[src/rtl/core_mul_sched.sv]
`default_nettype none
// ============================================================================
//  Module   : core_mul_sched
//  Purpose  : Shares one core_mul multiplier between the two issue lanes of
//             the dual-issue core. Arbitrates lane requests with lane 0
//             priority, latches operands, runs the start/ready handshake and
//             serialises the 32/64-bit result onto one writeback port.
//             Flushes never abort the multiplier: an operation that has been
//             handed to core_mul is always drained to completion.
//  Revision : 1.0 - initial release
// ============================================================================
module core_mul_sched #(
    parameter int W   = 32,
    parameter int R_W = 4
) (
    input  logic             clk,
    input  logic             rst_n,
    input  logic             flush,
    input  logic [1:0]       req,
    output logic [1:0]       gnt,
    input  logic [2*W-1:0]   op_a,
    input  logic [2*W-1:0]   op_b,
    input  logic [2*W-1:0]   op_c_hi,
    input  logic [2*W-1:0]   op_c_lo,
    input  logic [1:0]       op_long,
    input  logic [1:0]       op_add,
    input  logic [1:0]       op_sig,
    input  logic [2*R_W-1:0] op_rd_lo,
    input  logic [2*R_W-1:0] op_rd_hi,
    output logic             mul_start,
    output logic [W-1:0]     mul_a,
    output logic [W-1:0]     mul_b,
    output logic [W-1:0]     mul_c_hi,
    output logic [W-1:0]     mul_c_lo,
    output logic             mul_long,
    output logic             mul_add,
    output logic             mul_signed,
    input  logic [W-1:0]     mul_q_hi,
    input  logic [W-1:0]     mul_q_lo,
    input  logic             mul_ready,
    output logic             wb_valid,
    output logic [R_W-1:0]   wb_r,
    output logic [W-1:0]     wb_value,
    input  logic             wb_ack,
    output logic             busy
);

    typedef enum logic [2:0] {
        S_IDLE  = 3'd0,
        S_ISSUE = 3'd1,
        S_WAIT  = 3'd2,
        S_WB_LO = 3'd3,
        S_WB_HI = 3'd4,
        S_DRAIN = 3'd5
    } state_t;

    state_t         state_q;

    // Latched operation (held stable from ISSUE until the result is captured)
    logic [W-1:0]   a_q;
    logic [W-1:0]   b_q;
    logic [W-1:0]   c_hi_q;
    logic [W-1:0]   c_lo_q;
    logic           long_q;
    logic           add_q;
    logic           sig_q;
    logic [R_W-1:0] rd_lo_q;
    logic [R_W-1:0] rd_hi_q;

    // High result word parked here while the low word is being written back
    logic [W-1:0]   res_hi_q;

    // Registered outputs
    logic           start_q;
    logic           wb_valid_q;
    logic [R_W-1:0] wb_r_q;
    logic [W-1:0]   wb_value_q;
    logic           busy_q;

    // Lane selected by the arbiter for this cycle
    logic           sel_lane1;
    logic [W-1:0]   sel_a;
    logic [W-1:0]   sel_b;
    logic [W-1:0]   sel_c_hi;
    logic [W-1:0]   sel_c_lo;
    logic           sel_long;
    logic           sel_add;
    logic           sel_sig;
    logic [R_W-1:0] sel_rd_lo;
    logic [R_W-1:0] sel_rd_hi;

    // Fixed-priority grant: only while idle, not flushing and out of reset
    always_comb begin
        gnt = 2'b00;
        if (rst_n && (state_q == S_IDLE) && !flush) begin
            if (req[0]) begin
                gnt = 2'b01;
            end else if (req[1]) begin
                gnt = 2'b10;
            end
        end
    end

    assign sel_lane1 = gnt[1];
    assign sel_a     = sel_lane1 ? op_a[2*W-1:W]        : op_a[W-1:0];
    assign sel_b     = sel_lane1 ? op_b[2*W-1:W]        : op_b[W-1:0];
    assign sel_c_hi  = sel_lane1 ? op_c_hi[2*W-1:W]     : op_c_hi[W-1:0];
    assign sel_c_lo  = sel_lane1 ? op_c_lo[2*W-1:W]     : op_c_lo[W-1:0];
    assign sel_long  = sel_lane1 ? op_long[1]           : op_long[0];
    assign sel_add   = sel_lane1 ? op_add[1]            : op_add[0];
    assign sel_sig   = sel_lane1 ? op_sig[1]            : op_sig[0];
    assign sel_rd_lo = sel_lane1 ? op_rd_lo[2*R_W-1:R_W] : op_rd_lo[R_W-1:0];
    assign sel_rd_hi = sel_lane1 ? op_rd_hi[2*R_W-1:R_W] : op_rd_hi[R_W-1:0];

    // Scheduler FSM: grant/latch, start pulse, result wait, two-beat writeback, drain
    always_ff @(posedge clk) begin
        if (!rst_n) begin
            state_q    <= S_IDLE;
            a_q        <= '0;
            b_q        <= '0;
            c_hi_q     <= '0;
            c_lo_q     <= '0;
            long_q     <= 1'b0;
            add_q      <= 1'b0;
            sig_q      <= 1'b0;
            rd_lo_q    <= '0;
            rd_hi_q    <= '0;
            res_hi_q   <= '0;
            start_q    <= 1'b0;
            wb_valid_q <= 1'b0;
            wb_r_q     <= '0;
            wb_value_q <= '0;
            busy_q     <= 1'b0;
        end else begin
            case (state_q)
                S_IDLE: begin
                    if (gnt != 2'b00) begin
                        a_q     <= sel_a;
                        b_q     <= sel_b;
                        c_hi_q  <= sel_c_hi;
                        c_lo_q  <= sel_c_lo;
                        long_q  <= sel_long;
                        add_q   <= sel_add;
                        sig_q   <= sel_sig;
                        rd_lo_q <= sel_rd_lo;
                        rd_hi_q <= sel_rd_hi;
                        start_q <= 1'b1;
                        busy_q  <= 1'b1;
                        state_q <= S_ISSUE;
                    end
                end

                S_ISSUE: begin
                    // The start pulse is already on the wire, so a flush here
                    // can only turn the operation into a drain.
                    start_q <= 1'b0;
                    state_q <= flush ? S_DRAIN : S_WAIT;
                end

                S_WAIT: begin
                    if (flush) begin
                        if (mul_ready) begin
                            busy_q  <= 1'b0;
                            state_q <= S_IDLE;
                        end else begin
                            state_q <= S_DRAIN;
                        end
                    end else if (mul_ready) begin
                        res_hi_q   <= mul_q_hi;
                        wb_valid_q <= 1'b1;
                        wb_r_q     <= rd_lo_q;
                        wb_value_q <= mul_q_lo;
                        state_q    <= S_WB_LO;
                    end
                end

                S_WB_LO: begin
                    if (wb_ack) begin
                        if (long_q) begin
                            wb_r_q     <= rd_hi_q;
                            wb_value_q <= res_hi_q;
                            state_q    <= S_WB_HI;
                        end else begin
                            wb_valid_q <= 1'b0;
                            wb_r_q     <= '0;
                            wb_value_q <= '0;
                            busy_q     <= 1'b0;
                            state_q    <= S_IDLE;
                        end
                    end
                end

                S_WB_HI: begin
                    if (wb_ack) begin
                        wb_valid_q <= 1'b0;
                        wb_r_q     <= '0;
                        wb_value_q <= '0;
                        busy_q     <= 1'b0;
                        state_q    <= S_IDLE;
                    end
                end

                S_DRAIN: begin
                    if (mul_ready) begin
                        busy_q  <= 1'b0;
                        state_q <= S_IDLE;
                    end
                end

                default: begin
                    start_q    <= 1'b0;
                    wb_valid_q <= 1'b0;
                    busy_q     <= 1'b0;
                    state_q    <= S_IDLE;
                end
            endcase
        end
    end

    assign mul_start  = start_q;
    assign mul_a      = a_q;
    assign mul_b      = b_q;
    assign mul_c_hi   = c_hi_q;
    assign mul_c_lo   = c_lo_q;
    assign mul_long   = long_q;
    assign mul_add    = add_q;
    assign mul_signed = sig_q;
    assign wb_valid   = wb_valid_q;
    assign wb_r       = wb_r_q;
    assign wb_value   = wb_value_q;
    assign busy       = busy_q;

endmodule
`default_nettype wire

[config.mk]
export PLATFORM = asap7
export DESIGN_NAME = core_mul_sched
export DESIGN_NICKNAME = d
export VERILOG_FILES = /design/src/rtl/core_mul_sched.sv
export SDC_FILE = /design/constraint.sdc
export NUM_CORES = 1
export LEC_CHECK = 0
export BUFFER_PORTS_ARGS = -buffer_cell BUFx2_ASAP7_75t_R
export CELL_PAD_IN_SITES_DETAIL_PLACEMENT = 0
export CELL_PAD_IN_SITES_GLOBAL_PLACEMENT = 1
export CORE_UTILIZATION = 33
export CORNER = TC
export CTS_CLUSTER_DIAMETER = 15
export DETAILED_ROUTE_END_ITERATION = 10
export PLACE_DENSITY = 0.82
export SKIP_CTS_REPAIR_TIMING = 1
export SLEW_MARGIN = 5
export SYNTH_ARGS = -nofsm -noshare
export SYNTH_HDL_FRONTEND = slang
export SYNTH_SLANG_ARGS = --single-unit
[constraint.sdc]
# times in ps, capacitances in fF
create_clock -name clk -period 280 [get_ports clk]
set_input_delay 56 -clock clk [delete_from_list [all_inputs] [get_ports clk]]
set_output_delay 56 -clock clk [all_outputs]
set_load 0.5 [all_outputs]
Yosys cells after proc, flatten, opt, wreduce, memory -nomap -nowiden
Cells that the tools add are included.
{"block": "word_totals", "register_bits": 213, "input_bits": 349, "out_inout_bits": 172}
{"block": "op_classes", "n_eq_ne": 14, "mux": 45, "n_bitwise": 4, "n_reduce_logical": 15}
{"cell": "32-bit 2-to-1 mux", "n": 9}
{"cell": "32-bit case mux with 3 select lines", "n": 1}
{"cell": "4-bit 2-to-1 mux", "n": 7}
{"cell": "3-bit 2-to-1 mux", "n": 9}
{"cell": "3-bit case mux with 6 select lines", "n": 1}
{"cell": "2-bit != test (second input constant)", "n": 7}
{"cell": "4-bit case mux with 3 select lines", "n": 1}
{"cell": "6-bit AND reduction", "n": 2}
{"cell": "1-bit 2-to-1 mux", "n": 11}
{"cell": "5-bit AND reduction", "n": 2}
{"cell": "3-bit by 2-bit equality test with 1-bit output (second input constant)", "n": 2}
{"cell": "3-bit equality test (second input constant)", "n": 2}
{"cell": "2-bit 2-to-1 mux", "n": 3}
{"cell": "1-bit case mux with 6 select lines", "n": 1}
{"cell": "1-bit NOT", "n": 4}
{"cell": "1-bit case mux with 4 select lines", "n": 1}
{"cell": "2-bit AND reduction", "n": 2}
{"cell": "4-bit OR reduction", "n": 1}
{"cell": "3-bit by 1-bit equality test with 1-bit output (second input constant)", "n": 1}
{"cell": "3-bit logical NOT", "n": 1}
{"cell": "3-bit != test (second input constant)", "n": 1}
{"cell": "3-bit AND reduction", "n": 1}
{"cell": "3-bit nonzero test", "n": 1}
{"cell": "3-bit OR reduction", "n": 1}
{"cell": "5 further kinds", "n": 6}

Logic depth before layout (Yosys ltp)
Gate-level depths: netlist of run 1.
{"block": "depth", "depth_word": 7, "ltp_mapped": 9, "depth_no_buf": 6}

Least setup slack after synthesis of run 1
Ideal clock, no wire load.
{"block": "synth_path", "kind": "register to register", "start": "register state_q[2]", "end": "register c_hi_q[6] (netlist: mul_c_hi[6])", "arrival_ps": 269.8, "required_ps": 259.9, "setup_slack_ps": -9.9, "stages_incl_launch_ff": 9, "n_path_buf": 2, "period_less_slack_ps": 289.9, "path_cell_list": "DFFHQNx1 -> NAND2x1 -> OR5x1 -> INVx2 -> BUFx4f -> BUFx3 -> AND2x2 -> AO21x1 -> OA211x2"}
{"block": "synth_via", "elab_chain_cells": 6}
{"element": "from (decl)", "line_no": "57", "text": "state_t state_q;"}
{"element": "from (signal assigned)", "line_no": "157", "text": "state_q <= flush ? S_DRAIN : S_WAIT;"}
{"element": "3-bit logical NOT (*)", "line_no": "95, 135"}
{"element": "1-bit logical AND (2 in series)", "line_no": "95", "text": "if (rst_n && (state_q == S_IDLE) && !flush) begin"}
{"element": "2-bit 2-to-1 mux", "line_no": "95"}
{"element": "2-bit nonzero test", "line_no": "137", "text": "if (gnt != 2'b00) begin"}
{"element": "2-bit AND reduction (no line)"}
{"element": "to (signal assigned)", "line_no": "140", "text": "c_hi_q <= sel_c_hi;"}
{"element": "to (decl)", "line_no": "62", "text": "logic [W-1:0] c_hi_q;"}
Mark *: on every way between the ends. The rest lies on a longest branch, timed or not.
A chain may end at the register's enable or synchronous reset.

Worst setup path in the final report of run 1
{"block": "layout_path", "start": "register state_q[1]", "end": "output gnt[1]"}
{"block": "layout_via", "elab_chain_cells": 4}
{"element": "3-bit logical NOT", "line_no": "95"}
{"element": "1-bit logical AND (2 in series)", "line_no": "95"}
{"element": "2-bit 2-to-1 mux", "line_no": "95"}
{"element": "to (decl)", "line_no": "20", "text": "output logic [1:0] gnt,"}
No other way between the ends.

==> impl_metrics.yaml, run 1 <==
run_status:
  status: "finished, violations left"
  violations: "negative setup slack"
setup_path:
  r2r_slack_ps: -30
  cp.arrival_ps: 265
  path_class: "reg -> out"
  start_kind: "flop"
  path_max_fanout: 8
  timing.rr.end: "mul_c_lo[19]$_SDFFE_PN0P_"
  reg2reg_from: "state_q[1]$_SDFFE_PN0P_"
  rr_worst_depth: 8
  end_kind: "output port"
  critPathRequiredTime_ps: 224
synthesis:
  yosysTopAreaCell: "DFFHQNx1"
  ys_ff_latch: 213
  synth_area_um2: 157
  synth.most_common_cell: "DFFHQNx1"
  yosys-top-cells-area: "DFFHQNx1, OA211x2, AO21x1"
  synth.avg_cell_area_um2: 0.119
  syn_nets: 1671
  postSynth.asyncResetShare_pct: 0
  yosysSeqAreaShare_pct: 39.5
  synth_top_area_share_pct: 39.5
  synth_cells: 1322
  ys.flop_type: "DFFHQNx1"
  synthTopCellsByCount: "DFFHQNx1, INVx1, OA211x2"
  ys_warn_count: 1
  ys_types: 30
cells_and_area:
  antenna_cells: 0
  syn_to_final_growth_pct: 30.6
  drive_gt1_share_pct: 54.0
  fin_cells: 1979
  final_util_pct: 43.7
  fin_nets: 2161
  fillers: 2459
  seqCellArea_um2: 62.1
  multi_input_area_um2: 76.6
floorplan:
  ios: 521
  dieWidth_um: 23.8
  fp.coreArea_um2: 470
  rows: 80
  dieArea_um2: 567
  die_h_um: 23.8
  initial_core_util_pct: 33.4
global_routing:
  grt_first_pass_wirelength_mm: 6.85
  grt_overflow_total: 0
  busiest_layer: "M2"
  use_m2_pct: 19.5
  grt_use_m4_pct: 6.14
  use_m3_pct: 17.0
  groute.usage.overall_pct: 9.40
  grt_max_degree: 108
  grt_pass1_vias: 12843
power_and_ir_drop:
  total_power_mw: 2.87
  p_clk_share_pct: 24.7
  combPwrFrac_pct: 32.4
  p_per_area_nw_per_um2: 14000
  seq_power_share_pct: 42.9
  ir_drop_uv: 7860
  leakage_nw: 212
  p_switching_uw: 799
  intPower_mw: 2.07
  switching_share_pct: 27.9
clocking:
  cts_buffers: 14
  clk_pin_slew_ps: 16
  cts_sinks: 213
  cts_tree: "built"
  cts_buffer_depth: 3
  cts_root_buf: "BUFx8"
  h-tree-depth: 1
  worstSkewPairLatency_ps: 82
run:
  max_cap_viol_count: 0
drt:
  drt-wirelength-per-cell_um: 2.37
  vias_per_cell: 6.88
  dr_total_vias: 13616
  drc_errors: 0
  wirelength_mm: 4.69
  ant_nets: 0
  drt_iter0_drc: 349
  firstDrtPassIters: 4
placement:
  numPortBuffers: 520
  gp_congestion: 0.570
  dp_hpwl_mm: 3.61
  dp.cells: 1945
min_path:
  min_path_cells: 2
  hold_end: "res_hi_q[12]$_SDFFE_PN0P_"
  hp-class: "in -> reg"
  hp-start: "mul_q_hi[12]"
sta:
  max_freq_mhz: 3120
  tightest_slew_ps: 261
  grt_setup_unrepaired: "yes"
  fin_crit_ps: 321
  fin_crit_sh_pct: 114
  slew_violations: 0
  skew_ps: 6.01
  setup_violations: 134
  max_slew_margin_pct: 18.5
  fin_ws_ps: -40.6
  final_hold_viol_count: 0
  fin_setup_tns_ps: -1842
final cells by class:
class                           count  share of cell area, %
Clock buffer                       22                   2.55
Clock inverter                      1                 0.0355
Inverter                          211                   4.53
Timing Repair Buffer              593                   23.0
Multi-Input combinational cell    779                   37.3
Sequential cell                   213                   30.3
Tap cell                          160                   2.27
placed cells by master, fill, tap and decap left out, drive strengths merged:
cell type / Yosys / routed
OA222: 4 / 4
BUF: 119 / 615
OA211: 208 / 208
AND2: 146 / 146
NOR3: 1 / 1
INV: 211 / 212
AOI22: 1 / 1
NAND2: 147 / 147
OR4: 4 / 4
AO21: 174 / 174
DFFHQN: 213 / 213
AOI211: 4 / 4
AND4: 3 / 3
OR3: 36 / 36
AO32: 32 / 32
AND3: 5 / 5
AO221: 1 / 1
OA21: 3 / 3
OR5: 2 / 2
AOI21: 2 / 2
NOR2: 3 / 3
OAI21: 2 / 2
AO22: 1 / 1
how the worst max path moves through the flow:
stage | from | to
CTS | state_q[1]$_SDFFE_PN0P_ | gnt[1]
global placement | rst_n | mul_b[19]$_SDFFE_PN0P_
finish | state_q[1]$_SDFFE_PN0P_ | gnt[1]
floorplan | state_q[2]$_SDFFE_PN0P_ | mul_c_hi[6]$_SDFFE_PN0P_
detailed placement | rst_n | mul_b[16]$_SDFFE_PN0P_
global route | state_q[2]$_SDFFE_PN0P_ | gnt[1]
metal layers:
layer | wire (um) | vias to the layer above
M1 | - | 5407
M5 | 361 | 4
M2 | 1620 | 6878
M7 | 1 | -
M6 | 0 | 2
M4 | 737 | 311
M3 | 1970 | 1014
metrics by stage:
step | hold slack [ps] | instance area (um2) | setup slack, ps
6_report | 6.16 | 205 | -40.6
5_1_grt | 1.64 | 205 | -48.7
4_1_cts | 2.44 | 203 | -84.7
3_5_place_dp | 58.2 | 198 | -28.7
3_3_place_gp | 58.5 | 198 | -27.7
2_1_floorplan | 56.3 | 157 | -3.20
cell families after synthesis:
group | count (synthesis) | share of synthesized area [%]
compound gates | 432 | 29.2
buf+inv | 330 | 11.7
flops | 213 | 39.5
simple gates | 347 | 19.6
registers in the layout, summed over array words and instances, names as in the netlist:
| signal | count |
|---|---|
| res_hi_q | 32 |
| wb_valid | 1 |
| wb_value | 32 |
| wb_r | 4 |
| rd_hi_q | 4 |
| mul_b | 32 |
| mul_start | 1 |
| mul_a | 32 |
| mul_c_lo | 32 |
| mul_signed | 1 |
| rd_lo_q | 4 |
| state_q | 3 |
| mul_c_hi | 32 |
| mul_long | 1 |
| mul_add | 1 |
| busy | 1 |
power by group through the flow:
stage,logic [mW],registers (mW),clock network [mW]
after CTS,0.921,1.23,0.716
after detailed placement,0.917,1.26,0
after global placement,0.915,1.26,0
final,0.929,1.23,0.707
after global routing,0.979,1.24,0.743
after floorplan,0.609,1.25,0
worst max-delay path: stages, from the launching register on:
cell      delay (ps)
DFFHQNx1          62
NAND2x1           15
OR5x1             50
INVx3             17
BUFx12f           20
BUFx6f            16
No activity file was read; power rests on OpenSTA's default activity.
==> run 2, diff against run 1 <==
- CAP_MARGIN: unset -> 10
- CELL_PAD_IN_SITES_DETAIL_PLACEMENT: 0 -> unset
- CELL_PAD_IN_SITES_GLOBAL_PLACEMENT: 1 -> unset
- CORE_UTILIZATION: 33 -> 35
- PLACE_DENSITY: 0.82 -> 0.68
- REMOVE_ABC_BUFFERS: unset -> 1
==> impl_metrics.yaml, run 2 (same netlist as run 1, synthesis figures left out) <==
sta:
  max_freq_mhz: 2780
  fin_ws_ps: -79.4
  fin_crit_sh_pct: 128
  skew_ps: 7.38
  fin_setup_tns_ps: -2763
  slew_violations: 0
  tightest_slew_ps: 246
  max_slew_margin_pct: 23.0
  setup_violations: 199
  grt_setup_unrepaired: "yes"
  fin_crit_ps: 359
  final_hold_viol_count: 0
  hold_slack_ps: 7.78
setup_path:
  r2r_slack_ps: -36
  path_class: "reg -> out"
  reg2reg_from: "state_q[1]$_SDFFE_PN0P_"
  cp.arrival_ps: 303
  timing.rr.end: "wb_value[13]$_SDFFE_PN0P_"
  end_kind: "output port"
  path_max_fanout: 6
  critPathRequiredTime_ps: 224
  start_kind: "flop"
  rr_worst_depth: 10
clocking:
  cts_sinks: 213
  cts_root_buf: "BUFx4"
  clk_pin_slew_ps: 16
  cts_buffers: 27
  cts_buffer_depth: 3
  worstSkewPairLatency_ps: 100
  cts_tree: "built"
  h-tree-depth: 1
drt:
  vias_per_cell: 6.74
  drt-wirelength-per-cell_um: 2.33
  drt_iter0_drc: 275
  dr_total_vias: 15083
  drc_errors: 0
  ant_nets: 0
  firstDrtPassIters: 4
  wirelength_mm: 5.22
cells_and_area:
  layout_common_cells: "BUFx2, DFFHQNx1, INVx1, OA211x2, AO21x1"
  fillers: 2124
  fin_nets: 2411
  seqCellArea_um2: 62.1
  fin_cells: 2237
  drive_gt1_share_pct: 60.0
  antenna_cells: 0
  final_util_pct: 51.7
  syn_to_final_growth_pct: 46.3
  multi_input_area_um2: 76.9
  final_common_cell: "BUFx2"
power_and_ir_drop:
  switching_share_pct: 27.6
  leakage_nw: 250
  p_clk_share_pct: 26.0
  p_switching_uw: 855
  intPower_mw: 2.24
  p_per_area_nw_per_um2: 13500
  total_power_mw: 3.09
  seq_power_share_pct: 39.8
  combPwrFrac_pct: 34.2
  ir_drop_uv: 5610
floorplan:
  dieWidth_um: 23.2
  die_h_um: 23.2
  dieArea_um2: 538
  rows: 78
  ios: 521
  initial_core_util_pct: 35.3
  fp.coreArea_um2: 445
min_path:
  min_path_cells: 3
  hp-class: "in -> reg"
  hold_end: "wb_value[10]$_SDFFE_PN0P_"
  hp-start: "mul_q_lo[10]"
placement:
  dp.cells: 1940
  dp_hpwl_mm: 3.66
  gp_congestion: 0.584
  numPortBuffers: 520
global_routing:
  grt_max_degree: 105
  grt_first_pass_wirelength_mm: 7.08
  grt_overflow_total: 0
  groute.usage.overall_pct: 10.3
  grt_pass1_vias: 13279
run_status:
  status: "finished, violations left"
  violations: "negative setup slack"
run:
  max_cap_viol_count: 0
[run 2: layout make-up]
cell class	count	area share, %
Tap cell	156	1.98
Multi-Input combinational cell	779	33.5
Clock buffer	48	3.08
Timing Repair Buffer	830	30.4
Sequential cell	213	27.0
Inverter	211	4.08
[run 2: worst max path at each step]
stage | start | to | cells after the start | slack, ps
5_1_grt | state_q[1]$_SDFFE_PN0P_ | gnt[1] | 5 | -101
6_report | state_q[1]$_SDFFE_PN0P_ | gnt[1] | 5 | -79
2_1_floorplan | state_q[1]$_SDFFE_PN0P_ | mul_a[0]$_SDFFE_PN0P_ | 3 | -878
4_1_cts | state_q[1]$_SDFFE_PN0P_ | gnt[1] | 5 | -107
3_5_place_dp | rst_n | rd_lo_q[3]$_SDFFE_PN0P_ | 8 | -21
3_3_place_gp | rst_n | rd_lo_q[3]$_SDFFE_PN0P_ | 8 | -22
[run 2: per-layer routing]
layer	wire (um)	share of wire, %	track usage, %	vias to the layer above
M1	-	-	-	5919
M2	1780	34	22.4	7576
M3	2290	44	17.8	1311
M4	910	17	7.73	277
M5	241	4.6	3.35	0
M6	0	0	0	0
M7	0	0	0	-
[run 2: per-stage QoR]
stage               area, um2  setup WS, ps
CTS                       205          -107
finish                    230         -79.4
global route              230          -101
detailed placement        198         -21.1
global placement          198         -21.9
floorplan                 148          -878
[run 2: critical path, cell delays in order, from the launching register on]
cell and delay (ps):
DFFHQNx1 63, NAND2x1 15, OR5x1 57, INVx3 21
BUFx24 28, BUFx6f 15
[run 2: power groups by stage]
stage          registers (mW)  logic [mW]  clock network, mW
6_report                 1.23        1.06              0.805
3_3_place_gp             1.26       0.913                  0
5_1_grt                  1.24        1.11              0.848
3_5_place_dp             1.26       0.916                  0
4_1_cts                  1.23       0.920              0.811
2_1_floorplan            1.25       0.802                  0
